[src/rtl/fft_pkg.sv]
// Shared defaults, state encoding and complex sample layout for the FFT sequencer.
package fft_pkg;

    localparam int FFT_N_LOG2 = 9;
    localparam int FFT_WIDTH  = 16;

    typedef enum logic [1:0] {
        ST_IDLE,
        ST_RUN,
        ST_DRAIN,
        ST_DONE
    } fft_state_t;

    // RAM word layout: real part in the upper half, imaginary in the lower half.
    typedef struct packed {
        logic signed [FFT_WIDTH-1:0] re;
        logic signed [FFT_WIDTH-1:0] im;
    } cplx_t;

endpackage

[src/rtl/butterfly_mod.sv]
// Radix-2 DIT butterfly: x1 = a + b*w, x2 = a - b*w, Q1.15 with wrap-around.
// Define FFT_CTRL_SCALE_EN to floor-halve each output component.
module butterfly_mod
    import fft_pkg::*;
#(
    parameter int WIDTH = FFT_WIDTH
) (
    input  logic [2*WIDTH-1:0] i_a,
    input  logic [2*WIDTH-1:0] i_b,
    input  logic [WIDTH-1:0]   i_w_re,
    input  logic [WIDTH-1:0]   i_w_im,
    output logic [2*WIDTH-1:0] o_x1,
    output logic [2*WIDTH-1:0] o_x2
);

    function automatic logic signed [2*WIDTH:0] f_mul(input logic signed [WIDTH-1:0] x,
                                                      input logic signed [WIDTH-1:0] y);
        return (2*WIDTH+1)'(x) * (2*WIDTH+1)'(y);
    endfunction

    function automatic logic [WIDTH-1:0] f_fit(input logic signed [WIDTH+1:0] v);
`ifdef FFT_CTRL_SCALE_EN
        return WIDTH'(v >>> 1);
`else
        return WIDTH'(v);
`endif
    endfunction

    logic signed [WIDTH-1:0]   w_a_re, w_a_im, w_b_re, w_b_im, w_w_re, w_w_im;
    logic signed [2*WIDTH:0]   w_p_rr, w_p_ii, w_p_ri, w_p_ir;
    logic signed [WIDTH:0]     w_bw_re, w_bw_im;
    logic [WIDTH+1:0]          w_a_re_x, w_a_im_x, w_bw_re_x, w_bw_im_x;

    always_comb begin
        w_a_re  = i_a[2*WIDTH-1:WIDTH];
        w_a_im  = i_a[WIDTH-1:0];
        w_b_re  = i_b[2*WIDTH-1:WIDTH];
        w_b_im  = i_b[WIDTH-1:0];
        w_w_re  = i_w_re;
        w_w_im  = i_w_im;
        w_p_rr  = f_mul(w_b_re, w_w_re);
        w_p_ii  = f_mul(w_b_im, w_w_im);
        w_p_ri  = f_mul(w_b_re, w_w_im);
        w_p_ir  = f_mul(w_b_im, w_w_re);
        // Product back to Q1.15 by truncation; one extra bit keeps the -1 * -1 corner.
        w_bw_re = (WIDTH+1)'((w_p_rr - w_p_ii) >>> (WIDTH-1));
        w_bw_im = (WIDTH+1)'((w_p_ri + w_p_ir) >>> (WIDTH-1));
        w_a_re_x  = {{2{w_a_re[WIDTH-1]}}, w_a_re};
        w_a_im_x  = {{2{w_a_im[WIDTH-1]}}, w_a_im};
        w_bw_re_x = {w_bw_re[WIDTH], w_bw_re};
        w_bw_im_x = {w_bw_im[WIDTH], w_bw_im};
        o_x1 = {f_fit(w_a_re_x + w_bw_re_x), f_fit(w_a_im_x + w_bw_im_x)};
        o_x2 = {f_fit(w_a_re_x - w_bw_re_x), f_fit(w_a_im_x - w_bw_im_x)};
    end

endmodule

[src/rtl/fft_addr_gen.sv]
// Maps (stage s, butterfly k) to the in-place DIT operand addresses and twiddle index.
module fft_addr_gen
    import fft_pkg::*;
#(
    parameter int N_LOG2 = FFT_N_LOG2,
    parameter int SW     = 4
) (
    input  logic [SW-1:0]     i_s,
    input  logic [N_LOG2-2:0] i_k,
    output logic [N_LOG2-1:0] o_addr_a,
    output logic [N_LOG2-1:0] o_addr_b,
    output logic [N_LOG2-2:0] o_tw_addr
);

    localparam logic [SW-1:0]     S_LAST = SW'(N_LOG2 - 1);
    localparam logic [N_LOG2-1:0] ONE    = N_LOG2'(1);

    logic [N_LOG2-2:0] w_mask;
    logic [N_LOG2-2:0] w_j;
    logic [N_LOG2-2:0] w_g;

    always_comb begin
        w_mask    = ~({(N_LOG2-1){1'b1}} << i_s);
        w_j       = i_k & w_mask;
        w_g       = i_k >> i_s;
        o_addr_a  = ({1'b0, w_g} << i_s << 1'b1) + {1'b0, w_j};
        // Bit s of addr_a is always clear, so the partner sits exactly half above it.
        o_addr_b  = o_addr_a + (ONE << i_s);
        o_tw_addr = w_j << (S_LAST - i_s);
    end

endmodule

[src/rtl/fft_ctrl.sv]
// In-place radix-2 DIT FFT sequencer: one butterfly issued per cycle over all stages.
// Define FFT_CTRL_SCALE_EN to halve every butterfly output (total gain 1/N).
module fft_ctrl
    import fft_pkg::*;
#(
    parameter int N_LOG2 = FFT_N_LOG2,
    parameter int WIDTH  = FFT_WIDTH
) (
    input  logic                  clk,
    input  logic                  rst_n,
    input  logic                  start,
    output logic                  busy,
    output logic                  done,
    output logic                  rd_en,
    output logic [N_LOG2-1:0]     rd_addr_a,
    output logic [N_LOG2-1:0]     rd_addr_b,
    input  logic [2*WIDTH-1:0]    rd_data_a,
    input  logic [2*WIDTH-1:0]    rd_data_b,
    output logic [N_LOG2-2:0]     tw_addr,
    input  logic [WIDTH-1:0]      tw_real,
    input  logic [WIDTH-1:0]      tw_imag,
    output logic                  wr_en,
    output logic [N_LOG2-1:0]     wr_addr_a,
    output logic [N_LOG2-1:0]     wr_addr_b,
    output logic [2*WIDTH-1:0]    wr_data_a,
    output logic [2*WIDTH-1:0]    wr_data_b
);

    localparam int                SW     = (N_LOG2 > 1) ? $clog2(N_LOG2) : 1;
    localparam logic [SW-1:0]     S_LAST = SW'(N_LOG2 - 1);
    localparam logic [N_LOG2-2:0] K_LAST = '1;

    fft_state_t          r_state, w_next_state;
    logic [SW-1:0]       r_s;
    logic [N_LOG2-2:0]   r_k;
    logic                r_drain;
    logic [N_LOG2-1:0]   w_addr_a, w_addr_b;
    logic [N_LOG2-2:0]   w_tw_addr;
    logic                r_vld_p1;
    logic [N_LOG2-1:0]   r_addr_a_p1, r_addr_b_p1;
    logic [2*WIDTH-1:0]  w_out1, w_out2;

    fft_addr_gen #(.N_LOG2(N_LOG2), .SW(SW)) u_addr_gen (
        .i_s       (r_s),
        .i_k       (r_k),
        .o_addr_a  (w_addr_a),
        .o_addr_b  (w_addr_b),
        .o_tw_addr (w_tw_addr)
    );

    butterfly_mod #(.WIDTH(WIDTH)) u_bfly (
        .i_a    (rd_data_a),
        .i_b    (rd_data_b),
        .i_w_re (tw_real),
        .i_w_im (tw_imag),
        .o_x1   (w_out1),
        .o_x2   (w_out2)
    );

    always_ff @(posedge clk or negedge rst_n) begin
        if (!rst_n) begin
            r_state <= ST_IDLE;
            r_s     <= '0;
            r_k     <= '0;
            r_drain <= 1'b0;
        end else begin
            r_state <= w_next_state;
            case (r_state)
                ST_IDLE: begin
                    if (start) begin
                        r_s     <= '0;
                        r_k     <= '0;
                        r_drain <= 1'b0;
                    end
                end
                ST_RUN:   r_k <= r_k + 1'b1;
                // Two idle cycles let the last butterfly of the stage land before the next reads.
                ST_DRAIN: begin
                    r_drain <= ~r_drain;
                    if (r_drain && (r_s != S_LAST))
                        r_s <= r_s + 1'b1;
                end
                default: ;
            endcase
        end
    end

    always_comb begin
        w_next_state = r_state;
        busy         = 1'b0;
        done         = 1'b0;
        rd_en        = 1'b0;
        case (r_state)
            ST_IDLE:  if (start) w_next_state = ST_RUN;
            ST_RUN: begin
                busy  = 1'b1;
                rd_en = 1'b1;
                if (r_k == K_LAST) w_next_state = ST_DRAIN;
            end
            ST_DRAIN: begin
                busy = 1'b1;
                if (r_drain) w_next_state = (r_s == S_LAST) ? ST_DONE : ST_RUN;
            end
            ST_DONE: begin
                done         = 1'b1;
                w_next_state = ST_IDLE;
            end
            default: w_next_state = ST_IDLE;
        endcase
    end

    always_comb begin
        rd_addr_a = '0;
        rd_addr_b = '0;
        tw_addr   = '0;
        if (rd_en) begin
            rd_addr_a = w_addr_a;
            rd_addr_b = w_addr_b;
            tw_addr   = w_tw_addr;
        end
    end

    // p1: RAM/ROM data in flight; p2: butterfly result registered onto the write port.
    always_ff @(posedge clk or negedge rst_n) begin
        if (!rst_n) begin
            r_vld_p1    <= 1'b0;
            r_addr_a_p1 <= '0;
            r_addr_b_p1 <= '0;
            wr_en       <= 1'b0;
            wr_addr_a   <= '0;
            wr_addr_b   <= '0;
            wr_data_a   <= '0;
            wr_data_b   <= '0;
        end else begin
            r_vld_p1    <= rd_en;
            r_addr_a_p1 <= rd_addr_a;
            r_addr_b_p1 <= rd_addr_b;
            wr_en       <= r_vld_p1;
            wr_addr_a   <= r_addr_a_p1;
            wr_addr_b   <= r_addr_b_p1;
            wr_data_a   <= w_out1;
            wr_data_b   <= w_out2;
        end
    end

endmodule

[config.mk]
export PLATFORM = ihp-sg13g2
export DESIGN_NAME = fft_ctrl
export DESIGN_NICKNAME = d
export VERILOG_FILES = /design/src/rtl/fft_pkg.sv /design/src/rtl/butterfly_mod.sv /design/src/rtl/fft_addr_gen.sv /design/src/rtl/fft_ctrl.sv
export SDC_FILE = /design/constraint.sdc
export NUM_CORES = 2
export LEC_CHECK = 0
export ABC_CLOCK_PERIOD_IN_PS = 17150
export BUFFER_PORTS_ARGS = -buffer_cell sg13g2_buf_2
export CAP_MARGIN = 20
export CORE_MARGIN = 22
export CORE_UTILIZATION = 35
export DETAILED_ROUTE_END_ITERATION = 8
export GPL_ROUTABILITY_DRIVEN = 0
export PLACE_DENSITY_LB_ADDON = 0.15
export SLEW_MARGIN = 20
export SYNTH_ARGS = -nofsm -noshare
export SYNTH_HDL_FRONTEND = slang
export SYNTH_SLANG_ARGS = --single-unit
[constraint.sdc]
create_clock -name clk -period 17.15 [get_ports clk]
set_input_delay 1.715 -clock clk [delete_from_list [all_inputs] [get_ports clk]]
set_output_delay 1.715 -clock clk [all_outputs]
set_load 0.01 [all_outputs]
After elaboration in Yosys (flattened, before gate mapping)
Index checks and enable logic that the tools add are counted.

Bits in registers: 117. Latch bits: 0. RAM bits: 0. Bits in read-only memories: 0. Bits of input ports: 99. Output and inout bits: 112. Word-level logic and storage cells: 72. Memories kept: 0.

Add/sub/neg operators: 11. Multipliers: 4. Div/mod/pow operators: 0. Order comparisons: 0. Equality and inequality tests: 10. Shifts and indexed selects: 5. Mux-type cells: 18. Bitwise gates (word level): 3. Reduce and logical (&&, ||, !) cells: 9.

Operators by type and width (number): $mul A16 B16 Y31 (4); $add A16 B16 Y16 (2); $sub A16 B16 Y16 (2); $add A31 B31 Y31 (1); $sub A31 B31 Y31 (1); $mux W9 (2); $mux W8 (2); $pmux W8 S2 (1); $shl A8 B4 Y8 (2); $add A9 B8 Y9 (1); $add A9 B9 Y9 (1); $shl A1 B4 Y9 const A (1); $add A8 B1 Y8 const B (1); $and A8 B8 Y8 (1); $eq A8 B8 Y1 const B (1); $mux W2 (4); $mux W4 (2); $ne A2 B2 Y1 const B (4); $not A8 Y8 (1); $pmux W2 S4 (1); $pmux W4 S2 (1); $shl A8 B4 Y8 const A (1); $shr A8 B4 Y8 (1); $reduce_and A3 Y1 (2); other kinds (14) (20).

Depth between registers and ports, before layout
Depth in word-level cells: 6. Depth in mapped cells: 55. Gate-level depth less buffers: 37.

Modules after synthesis
Synthesis repeated with hierarchy kept, for this count alone.

Cell total of the unflattened synthesis: 10958. Area, all modules: 117143.4 sq um.

Modules (own cells, without submodules): butterfly_mod (instances 1, cells an instance 10593, area an instance 109000.8 sq um, seq. area each 0.0 sq um); fft_ctrl (instances 1, cells an instance 223, area an instance 6742.1 sq um, seq. area each 5731.7 sq um); fft_addr_gen (instances 1, cells an instance 142, area an instance 1400.5 sq um, seq. area each 0.0 sq um).

Worst setup path after synthesis
OpenSTA, ideal clock, no wires.

Path type: input -> register. Start point: input port rd_data_b[3]. End point: register wr_data_b[31]. Library setup time: 0.130 ns. Arrival: 7.044 ns. Required time: 17.020 ns. Slack: 9.975 ns. Stages on the path: 51. Path buffers: 14. Cell sequence: buf_8 -> nand4_1 -> buf_1 -> a221oi_1 -> nor2_1 -> a221oi_1 -> buf_1 -> xnor2_1 -> buf_2 -> a221oi_1 -> nor4_2 -> buf_4 -> xnor2_1 -> buf_8 -> xor2_1 -> a21o_1 -> nand2_2 -> and3_1 -> [... 15 more ...] -> buf_2 -> o21ai_1 -> a221oi_1 -> buf_2 -> o21ai_1 -> a21oi_2 -> nor2_1 -> nor2_2 -> buf_4 -> nand2b_2 -> a22oi_1 -> nand4_1 -> buf_2 -> nand2b_1 -> mux2_1 -> nor4_2 -> xnor2_1 -> xnor2_1.

Cells in the longest elaborated chain, start to end: 3.

Ends and longest elaborated chain: from (decl) (RTL line fft_ctrl.sv:18) `input logic [2*WIDTH-1:0] rd_data_b,`; $mul A16 B16 Y31 (RTL line butterfly_mod.sv:18) `return (2*WIDTH+1)'(x) * (2*WIDTH+1)'(y);`; $sub A31 B31 Y31 (RTL line butterfly_mod.sv:46) `w_bw_re = (WIDTH+1)'((w_p_rr - w_p_ii) >>> (WIDTH-1));`; $sub A16 B16 Y16 (RTL line butterfly_mod.sv:53) `o_x2 = {f_fit(w_a_re_x - w_bw_re_x), f_fit(w_a_im_x - w_bw_im_x)};`; named net u_bfly.o_x2[31] (RTL line butterfly_mod.sv:13) `output logic [2*WIDTH-1:0] o_x2`; to (signal assigned) (RTL line fft_ctrl.sv:142) `wr_data_b <= w_out2;`; to (decl) (RTL line fft_ctrl.sv:26) `output logic [2*WIDTH-1:0] wr_data_b`.

The timed path passes the listed nets, and every way through them passes these cells. A chain may end at the register's enable or synchronous reset.

Final worst setup path
Start point: input port tw_imag[1]. End point: register wr_data_b[31].

Cells in the longest elaborated chain, start to end: 3.

Ends and longest elaborated chain: from (decl) (RTL line fft_ctrl.sv:21) `input logic [WIDTH-1:0] tw_imag,`; $mul A16 B16 Y31 (RTL line butterfly_mod.sv:18); $sub A31 B31 Y31 (RTL line butterfly_mod.sv:46); $sub A16 B16 Y16 (RTL line butterfly_mod.sv:53); named net u_bfly.o_x2[31] (RTL line butterfly_mod.sv:13).

The timed path passes the listed nets, and every way through them passes these cells.

==> metrics.csv <==
metric,value,unit
setup_viol,0,
clkLatencyLatePin,270,ps
r2r-start,r_s[0]$_DFFE_PN0P_,
r2r_cells,14,
die_h,619.8,um
top_usage_layer,Metal2,
post_cts_resized,0,
setup-tns-final,0,ps
r2r_slack,15160,ps
worstHoldStart,r_addr_a_p1[4]$_DFF_PN0_,
maxCapViolCount,0,
numCtsBuffers,41,
hold_depth,0,
clock_sinks,115,
wl_per_cell,31.40,um
worstSetupEndpointType,register,
crit_family,compound AO/OA/AOI/OAI gates,
synthCells,11020,
overflow,0,
wl,333.9,mm
ys_ff_latch,115,
synth.net_count,11120,
ant_nets,0,
clockRootBuffer,buf_16,
grt_pass1_wl,480.5,mm
min_period,9546,ps
postCtsSetupBuffers,0,
status,"finished, final reports clean",
antenna_found_initial,9,
whs_endpoint,wr_addr_a[4]$_DFF_PN0_,
cp_max_fo,8,
skew,6.504,ps
critical_path_class,input pin to register,
drt_iter0_markers,4173,
crit_slowest_cell,o21ai_1,
max_freq,104.8,MHz
portBuffers,210,
path_clk_slew,20,ps
path_buf_inv,4,
metal3_usage,18.36,%
max_stage_delay,710,ps
first_global_vias,64770,
rsz0062_at_grt,no,
grtUsageTotal,10.69,%
cts.path.max_buffers,3,
regToRegEndpoint,r_addr_b_p1[4]$_DFF_PN0_,
dieWidth,619.8,um
drc_errors,0,
start_kind,input pin,
grt_max_degree,9,
cts_tree,done,
slew_violations,0,
dpl.hpwl,290.3,mm
initial_core_util,35.09,%
synth.avg_cell_area,10.53,um2
ctsHtreeMaxLevel,5,
synth.distinct_cells,39,
area_growth,-3.495,%
finalNetCount,10720,
core-area,330700,um2
grt_use_metal4,0.4454,%
metal2_usage,24.39,%
firstDrtPassIters,5,
yosysSeqAreaShare,4.856,%
final-hold-violation-count,0,
rows,152,
drive_above_1_share,2.746,%
arrival,9680,ps
via_count,69270,
fin_crit_sh,55.66,%
cts_hold_buf,0,
slew_headroom,58.10,%
critical_path_required,17280,ps
worst-slew-pin-transition,1051,ps
drv_fanout,0,
synth_area,116000,um2
synthesis.yosys.warnings,1,
die-area,384100,um2
viasPerCell,6.514,
n_tap_cell,0,
pin_count,211,
worstHoldPathType,register to register,
==> cell usage in the layout, fill, tap and decap left out, types with 158 or more instances in the layout <==
cell	netlist	layout
a21o_1	242	242
a21oi_1	680	680
a22oi_1	248	248
and2_1	305	305
buf_1	887	675
buf_2	208	210
inv_1	314	327
nand2_1	1851	1851
nand2b_1	229	229
nand3_1	211	211
nor2_1	827	827
nor2b_1	171	171
nor3_1	158	158
o21ai_1	1161	1161
or2_1	246	246
xnor2_1	1744	1744
xor2_1	630	630
==> area by class of cell <==
cell class                 instances  area [um2]
antenna                            1       5.443
clock buffer                      41        1860
clock inverter                    13       70.76
fill                           22940      218700
inverter                         317        1731
multi-input combinational       9262       95870
sequential                       115        5634
timing repair buffer             885        6804
==> metal layers <==
layer | part of all wire (%) | wire length, um
Metal4 | 5.9 | 19740
Metal2 | 47 | 156400
Metal5 | 0.41 | 1356
Metal3 | 47 | 156400
==> worst max-delay path by stage <==
stage / startpoint / slack [ps] / depth (start not counted) / end
floorplan: rd_data_b[3] / 9980 / 51 / wr_data_b[31]$_DFF_PN0_
global placement: tw_imag[1] / 7410 / 41 / wr_data_b[31]$_DFF_PN0_
detailed placement: tw_imag[1] / 7310 / 41 / wr_data_b[31]$_DFF_PN0_
CTS: tw_imag[1] / 7650 / 41 / wr_data_b[31]$_DFF_PN0_
global route: tw_imag[1] / 6770 / 41 / wr_data_b[31]$_DFF_PN0_
finish: tw_imag[1] / 7600 / 41 / wr_data_b[31]$_DFF_PN0_
==> cell families (layout without fill, tap and decap cells) <==
| group | count (synthesis) | in the layout | synth area share (%) |
|---|---|---|---|
| AND/OR/NAND/NOR | 4359 | 4359 | 30.88 |
| other | 0 | 1 | 0 |
| flip-flops | 115 | 115 | 4.856 |
| multiplexers | 58 | 58 | 0.9243 |
| XOR/XNOR | 2374 | 2374 | 29.70 |
| buffers and inverters | 1642 | 1256 | 12.52 |
| AO/OA/AOI/OAI | 2471 | 2471 | 21.12 |
==> synth_stat cells <==
cell type / number / area (um2)
nand2_1: 1851 / 13430
xnor2_1: 1744 / 25310
o21ai_1: 1161 / 10530
buf_1: 887 / 6437
nor2_1: 827 / 6002
a21oi_1: 680 / 6169
xor2_1: 630 / 9145
inv_1: 314 / 1709
and2_1: 305 / 2767
a22oi_1: 248 / 2690
or2_1: 246 / 2232
a21o_1: 242 / 3074
nand2b_1: 229 / 2077
nand3_1: 211 / 1914
buf_2: 208 / 1887
nor2b_1: 171 / 1551
nor3_1: 158 / 1433
nand4_1: 139 / 1513
a221oi_1: 127 / 1843
buf_8: 118 / 2783
dfrbpq_1: 115 / 5634
buf_4: 110 / 1597
mux2_1: 57 / 1034
or3_1: 47 / 596.9
and3_1: 46 / 584.2
nand3b_1: 33 / 419.1
and4_1: 31 / 450.0
nor4_1: 31 / 337.5
a21oi_2: 13 / 188.7
or4_1: 9 / 130.6
nor4_2: 8 / 174.2
and3_2: 6 / 76.20
nand2_2: 5 / 54.43
inv_2: 3 / 21.77
nor2_2: 3 / 32.66
buf_16: 2 / 90.72
nor3_2: 2 / 32.66
mux4_1: 1 / 38.10
nand2b_2: 1 / 14.52
==> registers in the layout (all words and copies together) (netlist names), 2 cells and up <==
name,cells
wr_addr_a,9
r_addr_a_p1,9
wr_addr_b,9
r_state,2
wr_data_b,30
wr_data_a,32
r_k,8
r_addr_b_p1,9
r_s,4
==> per-stage QoR <==
stage | area, um2 | worst slack, ps | util (%) | instances | hold slack, ps
final | 112000 | 7604 | 33.86 | 10630 | 186.8
after global routing | 112000 | 6769 | 33.86 | 10630 | 188.8
after CTS | 112000 | 7647 | 33.86 | 10630 | 183.2
after detailed placement | 110000 | 7313 | 33.28 | 10580 | 184.2
after global placement | 110000 | 7409 | 33.28 | 10580 | 184.1
after floorplan | 116000 | 9975 | - | 11020 | 183.6
Power is left out: the tool's default activity adds up to more than one toggle a clock period on the data nets, which glitch-free logic cannot reach.
